$ cat src/rtl/rdcla_kpg_sum_decoder_if.sv
// Handshake bus for the RDCLA sum decoder: KPG/propagate request side and
// sum/flags response side, plus the running error count.
interface rdcla_kpg_sum_decoder_if #(
  parameter int N         = 8,
  parameter int ERR_CNT_W = 8
);
  logic                   in_valid;
  logic                   in_ready;
  logic [2*(N+1)-1:0]     kpg_in;
  logic [N-1:0]           p_in;
  logic                   out_valid;
  logic                   out_ready;
  logic [N-1:0]           sum;
  logic                   cout;
  logic                   ovf;
  logic                   kpg_err;
  logic [ERR_CNT_W-1:0]   err_cnt;

  modport master (
    output in_valid, kpg_in, p_in, out_ready,
    input  in_ready, out_valid, sum, cout, ovf, kpg_err, err_cnt
  );

  modport slave (
    input  in_valid, kpg_in, p_in, out_ready,
    output in_ready, out_valid, sum, cout, ovf, kpg_err, err_cnt
  );
endinterface

$ cat src/rtl/rdcla_kpg_sum_decoder.sv
// Back end of the recursive-doubling CLA: decodes the resolved KPG carries,
// forms sum/cout/ovf, flags unresolved fields, 2-stage valid/ready pipe.

// One KPG field -> carry bit plus "still unresolved" flag (01/10 decode as 0).
module rdcla_kpg_field_dec (
  input  logic [1:0] fld_i,
  output logic       c_o,
  output logic       unres_o
);
  assign c_o     = fld_i[1] & fld_i[0];
  assign unres_o = fld_i[1] ^ fld_i[0];
endmodule

module rdcla_kpg_sum_decoder #(
  parameter int N         = 8,
  parameter int ERR_CNT_W = 8
) (
  input  logic                     clk,
  input  logic                     rst_n,
  rdcla_kpg_sum_decoder_if.slave   bus
);
  localparam int KW     = 2 * (N + 1);
  localparam int STAGES = 2;

  // vld_pipe_q[1] = S1 holds a transaction, vld_pipe_q[2] = S2 (out_valid)
  logic [STAGES:1]        vld_pipe_q, vld_pipe_d;
  logic [KW-1:0]          s1_kpg_q, s1_kpg_d;
  logic [N-1:0]           s1_p_q, s1_p_d;
  logic [N-1:0]           sum_q, sum_d;
  logic                   cout_q, cout_d;
  logic                   ovf_q, ovf_d;
  logic                   err_q, err_d;
  logic [ERR_CNT_W-1:0]   err_cnt_q, err_cnt_d;

  logic [N:0]             c;
  logic [N:0]             unres;
  logic                   s2_adv;
  logic                   in_acc;
  logic                   out_xfer;

  // S2 may load whenever it is empty or its contents leave this cycle
  assign out_xfer = vld_pipe_q[2] & bus.out_ready;
  assign s2_adv   = ~vld_pipe_q[2] | bus.out_ready;
  assign bus.in_ready = ~vld_pipe_q[1] | s2_adv;
  assign in_acc   = bus.in_valid & bus.in_ready;

  genvar j;
  generate
    for (j = 0; j <= N; j++) begin : g_fld
      rdcla_kpg_field_dec u_dec (
        .fld_i   (s1_kpg_q[2*j+1:2*j]),
        .c_o     (c[j]),
        .unres_o (unres[j])
      );
    end
  endgenerate

  // Next-state for both stages and the saturating error counter
  always_comb begin
    vld_pipe_d = vld_pipe_q;
    s1_kpg_d   = s1_kpg_q;
    s1_p_d     = s1_p_q;
    sum_d      = sum_q;
    cout_d     = cout_q;
    ovf_d      = ovf_q;
    err_d      = err_q;
    err_cnt_d  = err_cnt_q;

    if (bus.in_ready) vld_pipe_d[1] = bus.in_valid;
    if (in_acc) begin
      s1_kpg_d = bus.kpg_in;
      s1_p_d   = bus.p_in;
    end

    if (s2_adv) begin
      vld_pipe_d[2] = vld_pipe_q[1];
      if (vld_pipe_q[1]) begin
        sum_d  = s1_p_q ^ c[N-1:0];
        cout_d = c[N];
        ovf_d  = c[N-1] ^ c[N];
        err_d  = |unres;
      end
    end

    // counted on the transfer itself, so a stalled error is counted once
    if (out_xfer && err_q && (err_cnt_q != {ERR_CNT_W{1'b1}}))
      err_cnt_d = err_cnt_q + 1'b1;
  end

  // Pipeline and counter registers, synchronous reset drops in-flight work
  always_ff @(posedge clk) begin
    if (!rst_n) begin
      vld_pipe_q <= '0;
      s1_kpg_q   <= '0;
      s1_p_q     <= '0;
      sum_q      <= '0;
      cout_q     <= 1'b0;
      ovf_q      <= 1'b0;
      err_q      <= 1'b0;
      err_cnt_q  <= '0;
    end else begin
      vld_pipe_q <= vld_pipe_d;
      s1_kpg_q   <= s1_kpg_d;
      s1_p_q     <= s1_p_d;
      sum_q      <= sum_d;
      cout_q     <= cout_d;
      ovf_q      <= ovf_d;
      err_q      <= err_d;
      err_cnt_q  <= err_cnt_d;
    end
  end

  assign bus.out_valid = vld_pipe_q[2];
  assign bus.sum       = sum_q;
  assign bus.cout      = cout_q;
  assign bus.ovf       = ovf_q;
  assign bus.kpg_err   = err_q;
  assign bus.err_cnt   = err_cnt_q;
endmodule

$ cat src/flat_wrapper.sv
// flat-port wrapper written by rule: the top's interface ports become plain ports
module rdcla_kpg_sum_decoder_flat 
#(
  parameter int N         = 8,
  parameter int ERR_CNT_W = 8
)
  (clk, rst_n, bus_in_valid, bus_kpg_in, bus_p_in, bus_out_ready, bus_in_ready, bus_out_valid, bus_sum, bus_cout, bus_ovf, bus_kpg_err, bus_err_cnt);
  rdcla_kpg_sum_decoder_if #(.N(N), .ERR_CNT_W(ERR_CNT_W)) bus_i ();
  input  logic clk;
  input  logic rst_n;
  input wire logic [$bits(bus_i.in_valid)-1:0] bus_in_valid;
  input wire logic [$bits(bus_i.kpg_in)-1:0] bus_kpg_in;
  input wire logic [$bits(bus_i.p_in)-1:0] bus_p_in;
  input wire logic [$bits(bus_i.out_ready)-1:0] bus_out_ready;
  output wire logic [$bits(bus_i.in_ready)-1:0] bus_in_ready;
  output wire logic [$bits(bus_i.out_valid)-1:0] bus_out_valid;
  output wire logic [$bits(bus_i.sum)-1:0] bus_sum;
  output wire logic [$bits(bus_i.cout)-1:0] bus_cout;
  output wire logic [$bits(bus_i.ovf)-1:0] bus_ovf;
  output wire logic [$bits(bus_i.kpg_err)-1:0] bus_kpg_err;
  output wire logic [$bits(bus_i.err_cnt)-1:0] bus_err_cnt;
  assign bus_i.in_valid = bus_in_valid;
  assign bus_i.kpg_in = bus_kpg_in;
  assign bus_i.p_in = bus_p_in;
  assign bus_i.out_ready = bus_out_ready;
  assign bus_in_ready = bus_i.in_ready;
  assign bus_out_valid = bus_i.out_valid;
  assign bus_sum = bus_i.sum;
  assign bus_cout = bus_i.cout;
  assign bus_ovf = bus_i.ovf;
  assign bus_kpg_err = bus_i.kpg_err;
  assign bus_err_cnt = bus_i.err_cnt;
  rdcla_kpg_sum_decoder #(.N(N), .ERR_CNT_W(ERR_CNT_W)) u_core (.clk(clk), .rst_n(rst_n), .bus(bus_i));
endmodule
$ cat config.mk
export PLATFORM = ihp-sg13g2
export DESIGN_NAME = rdcla_kpg_sum_decoder_flat
export DESIGN_NICKNAME = d
export VERILOG_FILES = /design/src/rtl/rdcla_kpg_sum_decoder_if.sv /design/src/rtl/rdcla_kpg_sum_decoder.sv /design/src/flat_wrapper.sv
export SDC_FILE = /design/constraint.sdc
export NUM_CORES = 1
export LEC_CHECK = 0
export BUFFER_PORTS_ARGS = -buffer_cell sg13g2_buf_2
export CELL_PAD_IN_SITES_DETAIL_PLACEMENT = 0
export CELL_PAD_IN_SITES_GLOBAL_PLACEMENT = 1
export CORE_UTILIZATION = 47
export CTS_CLUSTER_DIAMETER = 30
export DETAILED_ROUTE_END_ITERATION = 16
export PLACE_DENSITY = 0.86
export SKIP_CTS_REPAIR_TIMING = 1
export SLEW_MARGIN = 10
export SYNTH_ARGS = -nofsm -noshare
export SYNTH_HDL_FRONTEND = slang
export SYNTH_SLANG_ARGS = --single-unit
$ cat constraint.sdc
create_clock -name clk -period 1.6 [get_ports clk]
set_input_delay 0.08 -clock clk [delete_from_list [all_inputs] [get_ports clk]]
set_output_delay 0.08 -clock clk [all_outputs]
set_load 0.03 [all_outputs]
After elaboration in Yosys (flattened, before gate mapping)
Cells that the tools add are included.
- flip-flop bits (word level): 47
- $add $sub $neg: 1
- equal/unequal tests: 1
- bitwise gates (word level): 26
- reduce and logical (&&, ||, !) cells: 4
- operator list (operator ; count):
    1-bit AND ; 11
    1-bit bitwise XOR ; 10
    9-bit OR reduction ; 1
    8-bit by 1-bit adder with 8-bit output, second input constant ; 1
    8-bit != test, second input constant ; 1
    8-bit bitwise XOR ; 1
    1-bit logical AND ; 2
    1-bit NOT ; 2
    1-bit bitwise OR ; 2
    2-bit AND reduction ; 1

Longest topological paths before layout
Gate-level depths: netlist of run 1.
- depth after elaboration: 4
- depth in mapped cells: 5
- depth with buffers taken out: 4

Modules after synthesis
Synthesis of run 1 repeated with hierarchy kept, for this count alone.
- cell total of the unflattened synthesis: 246
- area total of the unflattened synthesis: 4162.2 µm²
- modules (own cells, without submodules) (module ; instances ; cells each ; area each (µm²) ; sequential area each (µm²)):
    rdcla_kpg_sum_decoder ; 1 ; 228 ; 3949.9 ; 2302.5
    rdcla_kpg_field_dec ; 9 ; 2 ; 23.6 ; 0.0

Worst setup path after synthesis of run 1
No wires, ideal clock.
- path type: register to register
- start: register u_core.err_cnt_q[2], in the netlist u_core.bus.err_cnt[2]
- end: register u_core.err_cnt_q[4], in the netlist u_core.bus.err_cnt[4]
- setup time: 0.124 ns
- data arrival time: 0.857 ns
- data required time: 1.476 ns
- path slack: 0.619 ns
- stages on the path, launching flop included: 5
- clock period less this slack: 0.981 ns
- cells stage by stage: dfrbpq_1 > nand4_1 > nor3_1 > xnor2_1 > nor2_1
- longest elaborated chain between the ends: 2
- RTL lines (element ; line ; RTL):
    start: declaration ; rdcla_kpg_sum_decoder.sv:33 ; logic [ERR_CNT_W-1:0] err_cnt_q, err_cnt_d;
    start signal: assignment ; rdcla_kpg_sum_decoder.sv:109 ; err_cnt_q <= err_cnt_d;
    branches (longest 2 deep; another with 8-bit by 1-bit adder with 8-bit output) ; n/a ;
Parallel ways; which one is timed is not known.
A chain may end at the register's enable or synchronous reset.

Final worst setup path of run 1
- start: register u_core.vld_pipe_q[2] (netlist name)
- end: register u_core.s1_kpg_q[12]
- longest elaborated chain between the ends: 4
- RTL lines (element ; line ; RTL):
    start: declaration ; rdcla_kpg_sum_decoder.sv:26 ; logic [STAGES:1] vld_pipe_q, vld_pipe_d;
    start signal: assignment ; rdcla_kpg_sum_decoder.sv:102 ; vld_pipe_q <= vld_pipe_d;
    1-bit NOT ; rdcla_kpg_sum_decoder.sv:43 ; assign s2_adv = ~vld_pipe_q[2] | bus.out_ready;
    1-bit bitwise OR ; rdcla_kpg_sum_decoder.sv:43 ;
    1-bit bitwise OR ; rdcla_kpg_sum_decoder.sv:44 ; assign bus.in_ready = ~vld_pipe_q[1] | s2_adv;
    1-bit AND ; rdcla_kpg_sum_decoder.sv:45 ; assign in_acc = bus.in_valid & bus.in_ready;
    end signal: assignment ; rdcla_kpg_sum_decoder.sv:103 ; s1_kpg_q <= s1_kpg_d;
    end: declaration ; rdcla_kpg_sum_decoder.sv:27 ; logic [KW-1:0] s1_kpg_q, s1_kpg_d;
Every way passes these cells.

==> run_results.csv, run 1 <==
group,metric,value,unit
run_status,run_status,"finished clean",
worst_setup_path,reg2reg_to,"u_core.s1_kpg_q[12]",
clock_tree,cts_root_buf,"buf_4",
place,gp_congestion,0.479,
min_path,hold_class,"in2reg",
routing,wl_metal4,55,um
place,dpl.cell_count,352,
place,pre_cts_ws,0.465,ns
place,place_hpwl,6120,um
grt,antenna_found_initial,0,
cells_and_area,fin_cells,362,
sta,slew_headroom,0.899,
cells_and_area,seq_area,2300,um^2
routing,wire_per_inst,20.7,um
sta,drv_slew,0,
cells_and_area,layout_common_cells,"buf_2 (50), dfrbpq_1 (47), tiehi (47)",
cells_and_area,area_growth,23.2,%
clock_tree,clkTransAtPathRegs,0.05,ns
sta,hold_violations,0,
power,p_sw_frac,0.162,
logic_synthesis,ys_types,26,
worst_setup_path,worst_setup_path_end_kind,"register",
floorplan,start_util,0.488,
power,leakagePower,0.228,uW
clock_tree,cts.sinks,47,
sta,grt_setup_unrepaired,"false",
floorplan,dieWidth,129,um
sta,fin_crit_sh,0.724,
floorplan,rows,24,
worst_setup_path,worstSetupPathType,"reg2reg",
grt,grt_max_degree,9,
floorplan,fp.dieH,129,um
sta,holdWs,0.0201,ns
worst_setup_path,r2r_start,"u_core.vld_pipe_q[2]",
clock_tree,cts_buffer_depth,2,
power,p_per_area,451,nW/um^2
sta,tightest_slew,0.254,ns
worst_setup_path,crit_end,"u_core.s1_kpg_q[12]",
cells_and_area,n_fill_cell,480,
floorplan,dieArea,16600,um^2
floorplan,core_region_area,8490,um^2
logic_synthesis,avgSynthCellArea,16.7,um^2
worst_setup_path,cp.required,1.71,ns
grt,gr-total-overflow,0,
cells_and_area,layout_commonest_cell,"buf_2",
power,internal_power,1930,uW
clock_tree,cts_tree,"done",
worst_setup_path,rrSetupSlack,0.44,ns
sta,fin_setup_tns,0,ns
power,power_frac_comb,0.078,
routing,drtIter0Drc,94,
routing,ant_nets,0,
worst_setup_path,cp_max_fo,7,
logic_synthesis,yosys_warnings,1,
run,max_cap_violations,0,
sta,fin_crit,1.16,ns
grt,grt_first_pass_wirelength,11700,um
logic_synthesis,ys_seq_area_frac,0.555,
routing,num_vias,1873,
sta,skew,0.00386,ns
logic_synthesis,ys.flop_type,"dfrbpq_1",
floorplan,tap-cell-count,0,
sta,worst_slack,0.441,ns
power,p_seq_frac,0.725,
logic_synthesis,synth_area,4150,um^2
power,ir_worst_vdd,0.00338,V
routing,viasPerCell,5.17,
routing,drt_wl_total,7500,um
cells_and_area,nets,393,
cells_and_area,multi_input_area,1700,um^2
sta,drv_fanout,0,
clock_tree,clkLatencyLatePin,0.23,ns
routing,wl_metal2,4110,um
worst_setup_path,worstRegToRegCells,6,
routing,remaining_drc_errors,0,
grt,grt_pass1_vias,1959,
routing,wl_metal3,3340,um
worst_setup_path,critical_path_arrival,1.26,ns
floorplan,pin_count,51,
sta,setup_viol,0,
cells_and_area,insertedDiodeCount,0,
logic_synthesis,syn_inst,249,
place,portBuffers,50,
grt,grt_usage,0.0646,
cells_and_area,drive_above_1_share,0.169,
routing,drtPass1Iterations,4,
clock_tree,numCtsBuffers,9,
clock_tree,cts-htree-levels,3,
worst_setup_path,cp-startpoint,"u_core.vld_pipe_q[2]",
power,clock_power_share,0.197,
power,power_switching,374,uW
logic_synthesis,ys_ff_latch,47,
worst_setup_path,startpoint_type,"register",
sta,max_freq,863,MHz
[power groups by stage]
| stage | registers [uW] | logic (uW) | clock network, uW |
|---|---|---|---|
| 2_1_floorplan | 1700 | 97.5 | 0 |
| 3_3_place_gp | 1690 | 177 | 0 |
| 3_5_place_dp | 1690 | 179 | 0 |
| 4_1_cts | 1670 | 180 | 473 |
| 5_1_grt | 1670 | 202 | 510 |
| 6_report | 1670 | 180 | 455 |
[worst min-delay path by stage]
stage,end,depth (start not counted),slack (ns),start
finish,u_core.s1_p_q[0],3,0.02,bus_p_in[0]
global route,u_core.s1_p_q[0],3,0.006,bus_p_in[0]
CTS,u_core.s1_p_q[0],3,0.01,bus_p_in[0]
detailed placement,u_core.s1_kpg_q[5],3,0.26,bus_kpg_in[5]
global placement,u_core.s1_kpg_q[6],3,0.26,bus_kpg_in[6]
floorplan,u_core.vld_pipe_q[2],2,0.16,rst_n
[state kept, by name (all words and copies together), names as in the netlist]
name / cells
u_core.s1_kpg_q: 18
u_core.bus.err_cnt: 8
u_core.bus.sum: 8
u_core.s1_p_q: 8
u_core.vld_pipe_q: 2
u_core.bus.cout: 1
u_core.bus.kpg_err: 1
u_core.bus.ovf: 1
[routing by layer]
metal / part of all wire / GRT usage / vias to the layer above
Metal1: - / - / 1056
Metal5: 0 / 0 / -
Metal3: 0.44 / 0.100 / 23
Metal4: 0.0073 / 0 / 0
Metal2: 0.55 / 0.165 / 794
[final cells by class]
type	instances	area share
inverters	5	0.00532
tie cells	47	0.0667
multi-input cells	182	0.332
clock inverters	1	0.00106
repair buffers	71	0.119
flip-flops and latches	47	0.450
clock buffers	9	0.0256
[metrics by stage]
stage                     area (um^2)  total power, uW   util
after global placement           4980             1870  0.586
after CTS                        5110             2320  0.602
after global routing             5110             2390  0.602
after floorplan                  4480             1800      -
final                            5110             2310  0.602
after detailed placement         4980             1870  0.586
[critical path: stages (launching register included)]
cell and delay, ns:
dfrbpq_1 0.22, nand3b_1 0.22, nand2_2 0.14, buf_1 0.15, buf_1 0.15, nand2_1 0.07, a21oi_1 0.08
[cell usage after synthesis, types with 2 or more instances]
master | instances | area share
nand3_1 | 29 | 0.063
nand2b_1 | 4 | 0.0087
nand2_1 | 40 | 0.070
inv_1 | 5 | 0.0066
a21oi_1 | 31 | 0.068
nand3b_1 | 2 | 0.0061
nor2b_1 | 2 | 0.0044
and3_1 | 2 | 0.0061
nand4_1 | 3 | 0.0079
buf_1 | 8 | 0.014
xor2_1 | 9 | 0.031
a221oi_1 | 3 | 0.010
buf_2 | 6 | 0.013
xnor2_1 | 7 | 0.024
o21ai_1 | 5 | 0.011
dfrbpq_1 | 47 | 0.56
nor2_1 | 15 | 0.026
nor3_1 | 10 | 0.022
and2_1 | 11 | 0.024
or2_1 | 4 | 0.0087
[cell families (layout without fill, tap and decap cells)]
family | after synthesis | after routing | share of synthesized area
AO/OA/AOI/OAI | 40 | 40 | 0.0923
XOR/XNOR | 16 | 16 | 0.0560
buffers and inverters | 19 | 86 | 0.0337
flip-flops | 47 | 47 | 0.555
other | 1 | 47 | 0.00175
AND/OR/NAND/NOR | 126 | 126 | 0.261
Note: power is estimated with default switching activity, not from simulation.
==> run 2, diff against run 1 <==
CORE_UTILIZATION = 39   (was 47)
PLACE_DENSITY = 0.76   (was 0.86)
clock period = 1 ns   (was 1.6 ns; I/O delays follow)
==> run 2 against run 1 <==
  * Total power grew 63%
  * Sequential share of layout area down 4.1 points
  * Die area increased by 15%
  * First-iteration DRC count decreased by 3.2%
  * Final area grew 10%
  * Cell count rose by 9.7%
  * Clock skew hardly changed
  * Critical endpoint is now u_core.s1_kpg_q[16]
  * Global-route usage decreased by 0.79 points
  * Critical path depth unchanged
  * Hold slack worse by 0.014 ns
  * Core utilization down 4.5 points
  * Sequential cell count is the same
==> run_results.csv, run 2 (synthesized netlist as in run 1, its figures left out) <==
group,metric,value,unit
run_status,run_status,"finished clean",
routing,ant_nets,0,
floorplan,dieArea,19100,um^2
sta,drv_slew,0,
worst_setup_path,startpoint_type,"register",
routing,drtPass1Iterations,4,
routing,drt_wl_total,7760,um
sta,tightest_slew,0.181,ns
clock_tree,clkTransAtPathRegs,0.05,ns
floorplan,rows,26,
sta,setup_viol,0,
floorplan,tap-cell-count,0,
cells_and_area,nets,428,
clock_tree,cts_root_buf,"buf_4",
grt,grt_usage,0.0566,
min_path,whs_path_depth,3,
clock_tree,cts_buffer_depth,2,
grt,gr-total-overflow,0,
sta,slew_headroom,0.928,
worst_setup_path,worstRegToRegCells,6,
routing,viasPerCell,4.98,
cells_and_area,seq_area,2300,um^2
floorplan,core_region_area,10100,um^2
power,p_per_area,667,nW/um^2
cells_and_area,final_util,0.557,
run,max_cap_violations,0,
floorplan,start_util,0.411,
sta,grt_setup_unrepaired,"false",
clock_tree,clkLatencyLatePin,0.23,ns
worst_setup_path,critical_path_arrival,1.02,ns
cells_and_area,insertedDiodeCount,0,
worst_setup_path,worstSetupPathType,"reg2reg",
place,place_hpwl,6080,um
sta,hold_violations,0,
cells_and_area,largest-register,"u_core.s1_kpg_q",
clock_tree,numCtsBuffers,9,
worst_setup_path,cp.required,1.10,ns
min_path,min_from,"bus_p_in[1]",
sta,fin_setup_tns,0,ns
sta,drv_fanout,0,
routing,drtIter0Drc,91,
cells_and_area,n_fill_cell,589,
sta,skew,0.00363,ns
worst_setup_path,crit_chain,"nand3b_1 -> buf_1 -> nand2_2 -> buf_1 -> nand2_1 -> a21oi_1",
clock_tree,cts_tree,"done",
floorplan,dieWidth,138,um
routing,num_vias,1978,
worst_setup_path,worst_setup_path_end_kind,"register",
clock_tree,cts.sinks,47,
grt,grt_first_pass_wirelength,12000,um
power,ir_worst_vdd,0.00747,V
worst_setup_path,crit_slowest_cell,"dfrbpq_2",
grt,grt_pass1_vias,2053,
worst_setup_path,cp_max_fo,6,
worst_setup_path,crit_top_cell,"buf_1",
worst_setup_path,critical-path-top-delay-family,"buffers and inverters",
cells_and_area,drive_above_1_share,0.171,
sta,fin_crit,0.921,ns
cells_and_area,layout_common_cells,"buf_2 (51), tiehi (47), dfrbpq_1 (46)",
sta,fin_crit_sh,0.921,
clock_tree,cts-htree-levels,3,
power,leakagePower,0.305,uW
worst_setup_path,r2r_start,"u_core.vld_pipe_q[2]",
cells_and_area,area_growth,35.6,%
worst_setup_path,rrSetupSlack,0.08,ns
cells_and_area,largest_reg_flops,18,
worst_setup_path,critPathBufInv,2,
min_path,hold_class,"in2reg",
worst_setup_path,cpPeakStageDelay,0.21,ns
worst_setup_path,reg2reg_to,"u_core.s1_kpg_q[16]",
power,total_power,3750,uW
place,gp_congestion,0.501,
routing,remaining_drc_errors,0,
sta,max_freq,1090,MHz
routing,wire_per_inst,19.6,um
floorplan,pin_count,51,
cells_and_area,multi_input_area,1700,um^2
cells_and_area,layout_commonest_cell,"buf_2",
grt,antenna_found_initial,0,
grt,grt_max_degree,9,
place,portBuffers,50,
floorplan,fp.dieH,138,um
min_path,hold-path-endpoint,"u_core.s1_p_q[1]",
-- run 2: metrics by stage --
step / cells / cell area (um^2) / setup WS, ns / hold WS, ns
2_1_floorplan: 295 / 4480 / 0.0191 / 0.129
3_3_place_gp: 361 / 5060 / 0.0776 / 0.226
3_5_place_dp: 361 / 5060 / 0.0290 / 0.229
4_1_cts: 371 / 5200 / -0.144 / -0.0198
5_1_grt: 397 / 5620 / 0.00307 / -0.00413
6_report: 397 / 5620 / 0.0786 / 0.00610
-- run 2: area by class of cell --
class	count	area share
clock buffer	9	0.0232
multi-input combinational	182	0.302
tie	47	0.0607
timing repair buffer	106	0.198
inverter	5	0.00484
sequential	47	0.410
clock inverter	1	0.000968
-- run 2: worst max path at each step --
| stage | startpoint | to | slack (ns) | cells past startpoint |
|---|---|---|---|---|
| 2_1_floorplan | u_core.bus.err_cnt[2] | u_core.bus.err_cnt[4] | 0.02 | 4 |
| 3_3_place_gp | u_core.vld_pipe_q[2] | u_core.s1_kpg_q[8] | 0.08 | 5 |
| 3_5_place_dp | u_core.vld_pipe_q[2] | u_core.s1_p_q[0] | 0.03 | 5 |
| 4_1_cts | u_core.vld_pipe_q[2] | bus_in_ready | -0.14 | 4 |
| 5_1_grt | u_core.bus.kpg_err | u_core.bus.err_cnt[4] | 0.003 | 4 |
| 6_report | u_core.vld_pipe_q[2] | u_core.s1_kpg_q[16] | 0.08 | 6 |
-- run 2: tightest hold or removal path: cells and delay by family --
| family | cells | cell delay, ns |
|---|---|---|
| buffers and inverters | 1 | 0.06 |
| and+or+nand+nor | 1 | 0.04 |
| AOI/OAI and AO/OA | 1 | 0.05 |
-- run 2: metal layers --
| layer | vias to the layer above | global-route usage | wire, um |
|---|---|---|---|
| Metal1 | 1128 | - | - |
| Metal2 | 818 | 0.142 | 4180 |
| Metal3 | 30 | 0.0911 | 3470 |
| Metal4 | 2 | 0 | 108 |
| Metal5 | - | 0 | 6 |
-- run 2: power breakdown --
group / total [uW] / internal [uW] / switching (uW)
Combinational: 354 / 178 / 177
Clock: 725 / 334 / 391
Sequential: 2670 / 2640 / 35.0
